File: src/rtl/ex_operand_stage_pkg.sv
// rtl/ex_operand_stage_pkg.sv - shared widths, operand-mux encodings and ALU op codes for the EX operand stage
package ex_operand_stage_pkg;

    localparam int XLEN   = 32;
    localparam int REG_AW = 5;
    localparam int OP_W   = 4;

    typedef enum logic [1:0] {
        MUX1_RS1      = 2'd0,
        MUX1_PC       = 2'd1,
        MUX1_ZERO     = 2'd2,
        MUX1_ZERO_ALT = 2'd3
    } mux1_sel_e;

    typedef enum logic [1:0] {
        MUX2_RS2  = 2'd0,
        MUX2_IMM  = 2'd1,
        MUX2_FOUR = 2'd2,
        MUX2_ZERO = 2'd3
    } mux2_sel_e;

    typedef enum logic [OP_W-1:0] {
        ALU_ADD    = 4'd0,
        ALU_SUB    = 4'd1,
        ALU_SLL    = 4'd2,
        ALU_SLT    = 4'd3,
        ALU_SLTU   = 4'd4,
        ALU_XOR    = 4'd5,
        ALU_SRL    = 4'd6,
        ALU_SRA    = 4'd7,
        ALU_OR     = 4'd8,
        ALU_AND    = 4'd9,
        ALU_PASS_B = 4'd10
    } aluop_e;

endpackage

File: src/rtl/ex_operand_stage_fwd_select.sv
// rtl/ex_operand_stage_fwd_select.sv - single-source forwarding comparator/mux, EX/MEM over MEM/WB, x0 never forwarded
module fwd_select
    import ex_operand_stage_pkg::*;
#(
    parameter int XLEN   = ex_operand_stage_pkg::XLEN,
    parameter int REG_AW = ex_operand_stage_pkg::REG_AW
) (
    input  logic [REG_AW-1:0] rs_addr,
    input  logic [XLEN-1:0]   rs_data,
    input  logic [REG_AW-1:0] mem_rd_addr,
    input  logic              mem_rd_we,
    input  logic [XLEN-1:0]   mem_fwd_data,
    input  logic [REG_AW-1:0] wb_rd_addr,
    input  logic              wb_rd_we,
    input  logic [XLEN-1:0]   wb_fwd_data,
    output logic [XLEN-1:0]   fwd_data
);

    logic rs_nonzero;
    assign rs_nonzero = (rs_addr != '0);

    always_comb begin
        fwd_data = rs_data;
        if (rs_nonzero && mem_rd_we && (mem_rd_addr == rs_addr)) begin
            fwd_data = mem_fwd_data;
        end else if (rs_nonzero && wb_rd_we && (wb_rd_addr == rs_addr)) begin
            fwd_data = wb_fwd_data;
        end
    end

endmodule

File: src/rtl/ex_operand_stage.sv
// rtl/ex_operand_stage.sv - ID/EX register with operand select; forwarding enabled by FWD_EN
module ex_operand_stage
    import ex_operand_stage_pkg::*;
#(
    parameter int XLEN   = ex_operand_stage_pkg::XLEN,
    parameter int REG_AW = ex_operand_stage_pkg::REG_AW,
    parameter int OP_W   = ex_operand_stage_pkg::OP_W
) (
    input  logic              clk,
    input  logic              rst,
    input  logic              id_valid,
    input  logic [XLEN-1:0]   id_rs1_data,
    input  logic [XLEN-1:0]   id_rs2_data,
    input  logic [XLEN-1:0]   id_imm,
    input  logic [XLEN-1:0]   id_pc,
    input  logic [REG_AW-1:0] id_rs1_addr,
    input  logic [REG_AW-1:0] id_rs2_addr,
    input  logic [REG_AW-1:0] id_rd_addr,
    input  logic              id_rd_we,
    input  logic              id_is_load,
    input  logic [1:0]        id_mux1_sel,
    input  logic [1:0]        id_mux2_sel,
    input  logic [OP_W-1:0]   id_aluop,
    input  logic              stall,
    input  logic              flush,
    input  logic [REG_AW-1:0] mem_rd_addr,
    input  logic              mem_rd_we,
    input  logic [XLEN-1:0]   mem_fwd_data,
    input  logic [REG_AW-1:0] wb_rd_addr,
    input  logic              wb_rd_we,
    input  logic [XLEN-1:0]   wb_fwd_data,
    output logic              ex_valid,
    output logic [XLEN-1:0]   alumux1_out,
    output logic [XLEN-1:0]   alumux2_out,
    output logic [OP_W-1:0]   ex_aluop,
    output logic [REG_AW-1:0] ex_rd_addr,
    output logic              ex_rd_we,
    output logic [XLEN-1:0]   ex_rs2_fwd,
    output logic              load_use_hazard
);

    logic              valid_q;
    logic              rd_we_q;
    logic              is_load_q;
    logic [XLEN-1:0]   rs1_data_q;
    logic [XLEN-1:0]   rs2_data_q;
    logic [XLEN-1:0]   imm_q;
    logic [XLEN-1:0]   pc_q;
    logic [REG_AW-1:0] rs1_addr_q;
    logic [REG_AW-1:0] rs2_addr_q;
    logic [REG_AW-1:0] rd_addr_q;
    mux1_sel_e         mux1_sel_q;
    mux2_sel_e         mux2_sel_q;
    logic [OP_W-1:0]   aluop_q;

    always_ff @(posedge clk) begin
        if (rst) begin
            valid_q    <= 1'b0;
            rd_we_q    <= 1'b0;
            is_load_q  <= 1'b0;
            rs1_data_q <= '0;
            rs2_data_q <= '0;
            imm_q      <= '0;
            pc_q       <= '0;
            rs1_addr_q <= '0;
            rs2_addr_q <= '0;
            rd_addr_q  <= '0;
            mux1_sel_q <= MUX1_RS1;
            mux2_sel_q <= MUX2_RS2;
            aluop_q    <= '0;
        end else if (flush) begin
            // Only the control bits matter for a bubble; data fields are left as-is.
            valid_q    <= 1'b0;
            rd_we_q    <= 1'b0;
            is_load_q  <= 1'b0;
        end else if (!stall) begin
            valid_q    <= id_valid;
            rd_we_q    <= id_rd_we;
            is_load_q  <= id_is_load;
            rs1_data_q <= id_rs1_data;
            rs2_data_q <= id_rs2_data;
            imm_q      <= id_imm;
            pc_q       <= id_pc;
            rs1_addr_q <= id_rs1_addr;
            rs2_addr_q <= id_rs2_addr;
            rd_addr_q  <= id_rd_addr;
            mux1_sel_q <= mux1_sel_e'(id_mux1_sel);
            mux2_sel_q <= mux2_sel_e'(id_mux2_sel);
            aluop_q    <= id_aluop;
        end
    end

    logic [XLEN-1:0] rs1_fwd;
    logic [XLEN-1:0] rs2_fwd;

`ifdef FWD_EN
    fwd_select #(.XLEN(XLEN), .REG_AW(REG_AW)) u_fwd_rs1 (
        .rs_addr      (rs1_addr_q),
        .rs_data      (rs1_data_q),
        .mem_rd_addr  (mem_rd_addr),
        .mem_rd_we    (mem_rd_we),
        .mem_fwd_data (mem_fwd_data),
        .wb_rd_addr   (wb_rd_addr),
        .wb_rd_we     (wb_rd_we),
        .wb_fwd_data  (wb_fwd_data),
        .fwd_data     (rs1_fwd)
    );

    fwd_select #(.XLEN(XLEN), .REG_AW(REG_AW)) u_fwd_rs2 (
        .rs_addr      (rs2_addr_q),
        .rs_data      (rs2_data_q),
        .mem_rd_addr  (mem_rd_addr),
        .mem_rd_we    (mem_rd_we),
        .mem_fwd_data (mem_fwd_data),
        .wb_rd_addr   (wb_rd_addr),
        .wb_rd_we     (wb_rd_we),
        .wb_fwd_data  (wb_fwd_data),
        .fwd_data     (rs2_fwd)
    );
`else
    // Without forwarding the hazard unit stalls every RAW hazard, so read data is always current.
    assign rs1_fwd = rs1_data_q;
    assign rs2_fwd = rs2_data_q;

    logic unused_fwd_inputs;
    assign unused_fwd_inputs = ^{mem_rd_addr, mem_rd_we, mem_fwd_data,
                                 wb_rd_addr, wb_rd_we, wb_fwd_data,
                                 rs1_addr_q, rs2_addr_q};
`endif

    always_comb begin
        alumux1_out = '0;
        case (mux1_sel_q)
            MUX1_RS1: alumux1_out = rs1_fwd;
            MUX1_PC:  alumux1_out = pc_q;
            default:  alumux1_out = '0;
        endcase
    end

    always_comb begin
        alumux2_out = '0;
        case (mux2_sel_q)
            MUX2_RS2:  alumux2_out = rs2_fwd;
            MUX2_IMM:  alumux2_out = imm_q;
            MUX2_FOUR: alumux2_out = XLEN'(4);
            default:   alumux2_out = '0;
        endcase
    end

    assign ex_valid   = valid_q;
    assign ex_aluop   = aluop_q;
    assign ex_rd_addr = rd_addr_q;
    assign ex_rd_we   = valid_q & rd_we_q;
    assign ex_rs2_fwd = rs2_fwd;

    assign load_use_hazard = valid_q && is_load_q && (rd_addr_q != '0) && id_valid &&
                             ((rd_addr_q == id_rs1_addr) || (rd_addr_q == id_rs2_addr));

endmodule
File: config.mk
export PLATFORM = asap7
export DESIGN_NAME = ex_operand_stage
export DESIGN_NICKNAME = d
export VERILOG_FILES = /design/src/rtl/ex_operand_stage_pkg.sv /design/src/rtl/ex_operand_stage_fwd_select.sv /design/src/rtl/ex_operand_stage.sv
export SDC_FILE = /design/constraint.sdc
export NUM_CORES = 1
export LEC_CHECK = 0
export BUFFER_PORTS_ARGS = -buffer_cell BUFx2_ASAP7_75t_R
export CAP_MARGIN = 20
export CORE_AREA = 0.5 0.5 19.4 14
export CORNER = WC
export DETAILED_ROUTE_END_ITERATION = 8
export DIE_AREA = 0 0 19.9 14.5
export GPL_TIMING_DRIVEN = 0
export PLACE_DENSITY = 0.84
export RECOVER_POWER = 25
export SYNTH_ARGS = -nofsm -noshare
export SYNTH_HDL_FRONTEND = slang
export SYNTH_SLANG_ARGS = --single-unit
File: constraint.sdc
# times in ps, capacitances in fF
create_clock -name clk -period 590 [get_ports clk]
set_input_delay 118 -clock clk [delete_from_list [all_inputs] [get_ports clk]]
set_output_delay 118 -clock clk [all_outputs]
set_load 2 [all_outputs]
-- Word-level counts from Yosys, hierarchy flattened
Cells that the tools add are included.
- memory bits (read-only): 0
- memories: 0
- bits of input ports: 234
- word-level logic and storage cells: 31
- bits in latches: 0
- RAM bits: 0
- flip-flop bits (word level): 144
- output and inout port bits: 108
- shift-type cells: 0
- reductions and logical operators: 10
- equal/unequal tests: 5
- bitwise operators: 3
- $lt $le $gt $ge: 0
- $add $sub $neg: 0
- $mul: 0
- mux-type cells: 2
- divide/modulo/power cells: 0
- operators by type and width (operator ; count):
    32-bit one-hot mux with 3 select lines ; 1
    32-bit one-hot mux with 2 select lines ; 1
    5-bit equality test ; 2
    5-bit nonzero test ; 1
    2-bit by 1-bit equality test with 1-bit output, second input constant ; 2
    1-bit logical AND ; 4
    2-bit zero test ; 2
    2-bit equality test, second input constant ; 1
    1-bit NOT ; 2
    2-bit AND reduction ; 1
    2-bit OR reduction ; 1
    1-bit bitwise AND ; 1
    1-bit logical OR ; 1

-- Depth between registers and ports, before layout
Gate-level depths: netlist of the first run.
- depth after elaboration: 4
- depth in mapped cells: 7
- gate-level depth less buffers: 3

-- Worst setup path before layout of the first run
OpenSTA, ideal clock, no wires.
- path kind: reg-to-output
- start: register mux2_sel_q[0]
- end: output alumux2_out[23]
- data arrival time: 285.0 ps
- stages on the path, launching flop included: 6
- data required time: 472.0 ps
- setup slack: 187.0 ps
- buffers on the path: 3
- cell sequence: DFFHQNx1 BUFx4f BUFx2 NAND2x1 OA211x2 BUFx2
- cells in the longest elaborated chain, start to end: 2
- elaborated cells on any way between the ends: 4
- classes of those cells: eq/ne (2); mux (1); reduce/logical (1)
- RTL lines (element ; RTL line ; RTL):
    start, declared ; ex_operand_stage.sv:53 ; mux2_sel_e mux2_sel_q;
    start signal, assigned ; ex_operand_stage.sv:88 ; mux2_sel_q <= mux2_sel_e'(id_mux2_sel);
    2-bit equality test, or another cell as far along ; ex_operand_stage.sv:142 ; case (mux2_sel_q)
    32-bit one-hot mux with 3 select lines (*) ; ex_operand_stage.sv:142 ;
    end, declared ; ex_operand_stage.sv:34 ; output logic [XLEN-1:0] alumux2_out,
Every way passes the cells marked *; elsewhere a longest branch is shown, timed or not.

-- Final worst setup path of the first run
- start: register mux1_sel_q[0]
- end: output alumux1_out[5]
- cells in the longest elaborated chain, start to end: 2
- elaborated cells on any way between the ends: 3
- classes of those cells: eq/ne (1); mux (1); reduce/logical (1)
- RTL lines (element ; RTL line ; RTL):
    start, declared ; ex_operand_stage.sv:52 ; mux1_sel_e mux1_sel_q;
    start signal, assigned ; ex_operand_stage.sv:87 ; mux1_sel_q <= mux1_sel_e'(id_mux1_sel);
    2-bit by 1-bit equality test with 1-bit output / 2-bit zero test (equally long branches) ; ex_operand_stage.sv:133 ; case (mux1_sel_q)
    32-bit one-hot mux with 2 select lines (*) ; ex_operand_stage.sv:133 ;
    end, declared ; ex_operand_stage.sv:33 ; output logic [XLEN-1:0] alumux1_out,
Marked as above.

==> metrics.cfg, run 1 <==
[status]
outcome = completed

[logic_synthesis]
ys_warn_count = 1
synth_commonest_cells = 207 x NAND2x1, 207 x OA211x2, 150 x BUFx6f
syn_area_um2 = 125.9
synth_area_leader_cell = DFFHQNx1
synth_area_leaders = DFFHQNx1 33%, OA211x2 19%, BUFx6f 17%, NAND2x1 14%, BUFx2 5.7%
synthesis.nets = 1195
async_flop_share = 0
ys_seq_elements = 144
synth_top_area_share = 0.3334
yosysSeqAreaShare = 0.3334
synthCells = 961
ys.flop_type = DFFHQNx1
syn_area_per_cell_um2 = 0.1310
ys_types = 17

[power]
leakage_nw = 2239
max-vdd-ir-drop_mv = 2.077
p_total_mw = 0.6669
p_per_area_nw_per_um2 = 4453

[sta]
clock.fmax_mhz = 1763
post-route-min-period_ps = 567.2
tns_ps = 0
fin_skew_ps = 0
whs_ps = 66.80
setup_viol = 0
tightest_slew_ps = 130.9
period_share = 0.9613
hold_viol_final = 0
maxSlewViolCount = 0
worst_slack_ps = 22.82
relSlewSlack = 0.5910
rsz0062_at_grt = false

[worst_setup_path]
worstSetupPathType = reg2out
cp_slowest_cell = DFFHQNx1
crit_path_max_fanout = 10
slowest_delay_ps = 84
end_kind = output pin
required_ps = 472
critPathLaunchType = register
critical_path_arrival_ps = 449
path_cells = BUFx4f, BUFx4f, NAND2x1, OA211x2, BUFx2, BUFx2

[final_layout]
antenna_cells = 0
nNetsFinal = 1478
area_growth_pct = 18.94
multi_input_area_um2 = 44.98
drive_above_1_share = 0.6269
fin_area_um2 = 149.8
fillCellCount = 1307
fin_cells = 1355
regArea_um2 = 41.99
final_util = 0.6007

[placed_design]
place_ws_ps = 132.6
port_buffers = 264
dp.cells = 1323
gp_congestion = 0.5684
dpl_cell_area_um2 = 148.0
hpwl_um = 2000

[detailed_routing]
avgViaCountPerCell = 6.472
m2_length_um = 1080
dr_wl_m4_um = 323
first_pass_iters = 4
postRouteAntennaNets = 0
routedWlPerCell_um = 1.937
initialDrtViolationCount = 131
drc = 0
totalWireLength_um = 2625
dr_wl_m3_um = 1076
dr_total_vias = 8769

[floorplanning]
rows = 49
dieArea_um2 = 288.6
die_height_um = 14.50
ios = 342
die_w_um = 19.90
initial_core_util = 0.5051
coreArea_um2 = 249.3

[clock_tree]
numCtsBuffers = 17
ctsHoldBuffers = 0
clk_pin_slew_ps = 25
clk_latency_ps = 123
clock_sinks = 144
h-tree-depth = 4
cts_tree = built
root_buffer = BUFx4
cts_buffer_depth = 2
cts_setup_buffers = 0

[worst_hold_path]
hp-class = in2reg

[global_route]
grt_pass1_wl_um = 3993
overflow = 0
grt_pass1_vias = 8393
grt_start_max_net_pins = 17
grt_usage = 0.1112

[flow_run]
max_cap_viol_count = 0

flip-flops by register name, summed over array words and instances, names as in the netlist:
signal      flops
is_load_q       1
rd_we_q         1
mux1_sel_q      2
ex_valid        1
rs1_data_q     32
ex_rd_addr      5
ex_aluop        4
ex_rs2_fwd     32
pc_q           32
imm_q          32
mux2_sel_q      2
layer usage:
layer  share of wire  global-route usage  up-vias
M6                 0                   0        0
M1                 -                   -     3506
M3              0.41              0.1911      603
M4              0.12             0.04096      162
M7                 0                   0        -
M5             0.055             0.03906        0
M2              0.41              0.2781     4498
critical path: cells and delay by family (launching register included):
kind            cells  cell delay, ps
buf+inv             4             166
flops               1              84
compound gates      1              53
simple gates        1              18
cell type report:
type | count | share of cell area
well taps | 98 | 0.01908
multi-input cells | 435 | 0.3003
repair buffers | 264 | 0.1285
clock inverters | 5 | 0.002628
plain buffers | 274 | 0.2029
flip-flops and latches | 144 | 0.2803
inverters | 108 | 0.03154
clock buffers | 27 | 0.03475
worst paths after layout:
kind	from	end	slack, ps	cells past startpoint
setup / recovery	mux1_sel_q[0]	alumux1_out[5]	23	6
hold / removal	id_rs2_data[11]	ex_rs2_fwd[11]	67	3
setup reg to reg	mux1_sel_q[0]	mux1_sel_q[0]	351	4
hold reg to reg	imm_q[29]	imm_q[29]	150	3
report_power, final:
part | switching, mW | internal (mW)
Clock | 0.0895 | 0.145
Sequential | 0.0135 | 0.246
Combinational | 0.0647 | 0.107
Total | 0.168 | 0.497
repair_timing:
item | in CTS | in global routing
gates cloned | 0 | 0
gates resized for setup | 3 | 5
endpoints found under the setup margin | 23 | 21
kinds of logic (layout without fill, tap and decap cells):
logic type             after synthesis  after routing  synth area share
buffers and inverters              382            678            0.3087
AND/OR/NAND/NOR                    216            216            0.1516
AO/OA/AOI/OAI                      209            209            0.1936
flip-flops                         144            144            0.3334
XOR/XNOR                            10             10           0.01274
cells in the final DEF, fill, tap and decap left out, drive strengths merged:
cell type / count
AND3: 1
AND5: 1
AOI21: 2
BUF: 565
DFFHQN: 144
INV: 113
NAND2: 207
NOR2: 3
OA211: 207
OR2: 1
OR4: 1
OR5: 2
XNOR2: 10
Power figures use the tool's default switching activity.
==> inputs of run 2 (changes only) <==
- GPL_TIMING_DRIVEN: 0 -> not set
==> metrics.cfg, run 2 (same netlist as run 1, synthesis figures left out) <==
[final_layout]
fillCellCount = 1211
drive_above_1_share = 0.5377
fin_area_um2 = 121.6
final_util = 0.4877
nNetsFinal = 1229
antenna_cells = 0
multi_input_area_um2 = 44.98
area_growth_pct = -3.427
mostFrequentLayoutCells = 277 x BUFx2, 207 x NAND2x1, 207 x OA211x2
regArea_um2 = 42.05
layout_commonest_cell = BUFx2
fin_cells = 1106

[sta]
period_share = 0.9371
clock.fmax_mhz = 1809
setup_viol = 0
fin_skew_ps = 0
maxSlewViolCount = 63
relSlewSlack = -0.2975
whs_ps = 42.23
tightest_slew_ps = 415.2
rsz0062_at_grt = false
hold_viol_final = 0
tns_ps = 0
post-route-min-period_ps = 552.9

[status]
violations = slew limit
outcome = finished with violations

[placed_design]
dp.cells = 1069
dpl_cell_area_um2 = 116.2
port_buffers = 265
gp_congestion = 0.5545
hpwl_um = 1504

[floorplanning]
dieArea_um2 = 288.6
ios = 342
die_w_um = 19.90
initial_core_util = 0.5051
die_height_um = 14.50
coreArea_um2 = 249.3
rows = 49

[power]
leakage_nw = 1480
max-vdd-ir-drop_mv = 1.550
p_per_area_nw_per_um2 = 4936

[clock_tree]
root_buffer = BUFx4
ctsResizeCount = 0
numCtsBuffers = 17
cts_buffer_depth = 2
cts_tree = built
ctsHoldBuffers = 0
h-tree-depth = 4
cts_setup_buffers = 1
clk_pin_slew_ps = 25
clock_sinks = 144
clk_latency_ps = 124

[worst_setup_path]
r2r_slack_ps = 310
reg2reg_to = mux1_sel_q[0]
end_kind = output pin
r2r_start = mux1_sel_q[0]
worstSetupPathType = reg2out
path_cells = XNOR2x2, OR5x1, AOI21x1, BUFx2
critical_path_arrival_ps = 435
slowest_delay_ps = 112
reg2regPathDepth = 4
critPathLaunchType = register
crit_path_max_fanout = 5
required_ps = 472
cp_slowest_cell = DFFHQNx1

[global_route]
grt_pass1_vias = 7104
overflow = 0
grt_start_max_net_pins = 68
grt_pass1_wl_um = 3300
grt_usage = 0.08930

[worst_hold_path]
hold_depth = 2
hp-class = in2reg
hold_end = imm_q[8]
hold_start = id_imm[8]

[detailed_routing]
drc = 0
top_layer = M5
m2_length_um = 808
postRouteAntennaNets = 0
dr_total_vias = 7492
dr_wl_m3_um = 874
routedWlPerCell_um = 1.914
dr_wl_m4_um = 317
first_pass_iters = 4
initialDrtViolationCount = 198
avgViaCountPerCell = 6.774
totalWireLength_um = 2117

[flow_run]
max_cap_viol_count = 0

-- run 2: changes by cell type in the layout (fill, tap and decap cells not counted) --
cell / before / now
DFFHQNx3: 0 / 2
BUFx6f: 107 / 4
INVx3: 4 / 5
BUFx4: 13 / 1
INVx5: 1 / 2
BUFx10: 21 / 17
BUFx2: 398 / 277
INVx1: 108 / 107
BUFx4f: 8 / 6
BUFx3: 7 / 2
BUFx5: 0 / 7
DFFHQNx1: 144 / 142
BUFx12f: 10 / 0
-- run 2: layer usage --
layer,vias up,track usage
M7,-,0
M6,0,0
M5,0,0.03435
M4,155,0.05361
M3,487,0.1485
M2,3842,0.2073
M1,3008,-
-- run 2: report_power, final --
part	total (mW)	internal [mW]	switching [mW]	leakage (nW)
Sequential	0.259	0.246	0.0129	400
Combinational	0.120	0.0673	0.0522	978
Clock	0.220	0.130	0.0898	103
-- run 2: layout make-up --
type,instances,share of cell area
multi-input cells,435,0.3699
flip-flops and latches,144,0.3458
repair buffers,289,0.1788
inverters,108,0.03908
clock buffers,26,0.03896
well taps,98,0.02350
clock inverters,6,0.004076
-- run 2: how the worst max path moves through the flow --
stage | from | to | slack [ps]
final | ex_rd_addr[4] | load_use_hazard | 37
after global placement | mux1_sel_q[0] | alumux1_out[13] | 132
after floorplan | mux2_sel_q[0] | alumux2_out[23] | 187
after detailed placement | mux1_sel_q[0] | alumux1_out[13] | 132
after CTS | mux2_sel_q[0] | alumux2_out[30] | 7
after global routing | ex_rd_addr[4] | load_use_hazard | 15
-- run 2: through the flow --
stage | power [mW] | worst slack, ps
after floorplan | 0.4034 | 187.0
after global placement | 0.3846 | 132.2
after detailed placement | 0.3857 | 131.8
after CTS | 0.6031 | 6.681
after global routing | 0.6198 | 14.54
final | 0.6003 | 37.08
-- run 2: critical path, delay by kind of cell (launching register included) --
family                 cells  cell delay, ps
AND/OR/NAND/NOR            1              76
buffers and inverters      1              34
flip-flops                 1             112
AO/OA/AOI/OAI              1              18
XOR/XNOR                   1              70
==> inputs of run 3 (changes only) <==
- PLACE_DENSITY: 0.84 -> 0.8
- SYNTH_HIERARCHICAL: not set -> 1
- SYNTH_MINIMUM_KEEP_SIZE: not set -> 0
==> metrics.cfg, run 3 <==
[status]
outcome = finished with violations
violations = slew limit

[power]
p_per_area_nw_per_um2 = 5381
leakage_nw = 1509
max-vdd-ir-drop_mv = 2.088

[sta]
setup_viol = 0
maxSlewViolCount = 67
rsz0062_at_grt = false
hold_viol_final = 0
period_share = 0.9524
worst_slack_ps = 28.11
whs_ps = 41.75
tightest_slew_ps = 448.0
fin_skew_ps = 0
clock.fmax_mhz = 1780
relSlewSlack = -0.4001
tns_ps = 0
post-route-min-period_ps = 561.9

[detailed_routing]
first_pass_iters = 4
totalWireLength_um = 2119
routedWlPerCell_um = 1.928
dr_wl_m3_um = 877
postRouteAntennaNets = 0
initialDrtViolationCount = 190
dr_wl_m4_um = 311
drc = 0
m2_length_um = 809
dr_total_vias = 7469
avgViaCountPerCell = 6.796

[clock_tree]
numCtsBuffers = 17
root_buffer = BUFx4
cts_tree = built
cts_buffer_depth = 2
h-tree-depth = 4
clk_latency_ps = 124
clock_sinks = 144
clk_pin_slew_ps = 25
ctsHoldBuffers = 0

[worst_setup_path]
cp_slowest_cell = DFFHQNx1
cp.depth = 4
worstSetupPathType = reg2out
path_cells = XNOR2x2, OR5x1, AOI21x1, BUFx2
cp.buffers_inverters = 1
end_kind = output pin
path_delay_family = flip-flops
crit_path_max_fanout = 5
reg2regPathDepth = 3
slowest_delay_ps = 118
critical_path_arrival_ps = 444
critPathLaunchType = register
required_ps = 472

[final_layout]
nNetsFinal = 1223
mostFrequentLayoutCells = 276 x BUFx2, 207 x NAND2x1, 207 x OA211x2
final_util = 0.4918
layout_commonest_cell = BUFx2
antenna_cells = 0
drive_above_1_share = 0.5345
area_growth_pct = -2.617

[logic_synthesis]
syn_area_um2 = 125.9
ys_types = 17
synth-compound-area-share = 0.1936
synth_commonest_cells = 207 x NAND2x1, 207 x OA211x2, 150 x BUFx6f
yosysSeqAreaShare = 0.3334
synth_area_leaders = DFFHQNx1 33%, OA211x2 19%, BUFx6f 17%, NAND2x1 14%, BUFx2 5.7%
async_flop_share = 0
synthCells = 961
synthAdderAreaFrac = 0
ys.flop_type = DFFHQNx1
syn_area_per_cell_um2 = 0.1310
yosys.area_share.simple = 0.1516
synth_top_area_share = 0.3334
ys_warn_count = 32
synth_xor_area_frac = 0.01274
ys_seq_elements = 144
synth_comb_area_leader = buffers and inverters
synth_area_leader_cell = DFFHQNx1
synthesis.nets = 1195

[global_route]
busiest_layer = M2
grt_pass1_vias = 7253
grt_start_max_net_pins = 68
grtUsagem4 = 0.04921
grt_pass1_wl_um = 3325
grt_usage = 0.08980
overflow = 0
m3_usage = 0.1549
m2_usage = 0.2046

[floorplanning]
die_w_um = 19.90
die_height_um = 14.50
ios = 342
dieArea_um2 = 288.6
coreArea_um2 = 249.3
rows = 49
initial_core_util = 0.5051

[worst_hold_path]
hold_depth = 2
hp-class = in2reg

[placed_design]
port_buffers = 265
place_ws_ps = 133.3
hpwl_um = 1500
gp_congestion = 0.5544

[flow_run]
max_cap_viol_count = 0

-- run 3: routing by layer --
metal / part of all wire / vias to the layer above
M1: - / 2995
M6: 0 / 0
M5: 0.057 / 0
M2: 0.38 / 3838
M4: 0.15 / 154
M3: 0.41 / 482
M7: 0 / -
-- run 3: path summary, 6_finish.rpt --
kind                                        end             from  slack (ps)
worst min-delay path             rs1_data_q[21]  id_rs1_data[21]          42
worst min register to register         pc_q[11]         pc_q[11]         124
worst max-delay path            load_use_hazard    ex_rd_addr[4]          28
worst max register to register    mux2_sel_q[0]    mux2_sel_q[0]         300
-- run 3: layout make-up --
| class | count | area, um^2 |
|---|---|---|
| multi-input cells | 435 | 44.98 |
| well taps | 98 | 2.858 |
| clock buffers | 30 | 6.794 |
| flip-flops and latches | 144 | 42.05 |
| clock inverters | 1 | 0.07290 |
| repair buffers | 283 | 21.13 |
| fillers | 1245 | 126.7 |
| inverters | 108 | 4.753 |
-- run 3: metrics by stage --
step | instance area [um^2] | power, mW | instances
2_1_floorplan | 125.9 | 0.4034 | 961
3_3_place_gp | 116.0 | 0.3847 | 1067
3_5_place_dp | 116.0 | 0.3859 | 1067
4_1_cts | 123.0 | 0.6639 | 1099
5_1_grt | 122.6 | 0.6790 | 1099
6_report | 122.6 | 0.6599 | 1099
-- run 3: cells by family (layout without fill, tap and decap cells) --
logic type,Yosys count,in the layout
compound gates,209,209
xor+xnor,10,10
buf+inv,382,422
flops,144,144
simple gates,216,216
-- run 3: power breakdown --
group / total, mW / switching (mW) / internal, mW
logic: 0.120 / 0.0523 / 0.0668
registers: 0.259 / 0.0127 / 0.246
clock network: 0.281 / 0.0896 / 0.191
total: 0.660 / 0.155 / 0.504
-- run 3: worst reg2reg max path, stage by stage, from the launching register on --
cell and delay, ps:
DFFHQNx3 107, BUFx2 83, NAND2x1 40, OA211x2 44
-- run 3: timing repair --
item                                    in CTS  in global routing
gates resized for setup                      2                  0
hold endpoints to repair                     0                  0
setup buffers                                1                  0
endpoints found under the setup margin       9                  0
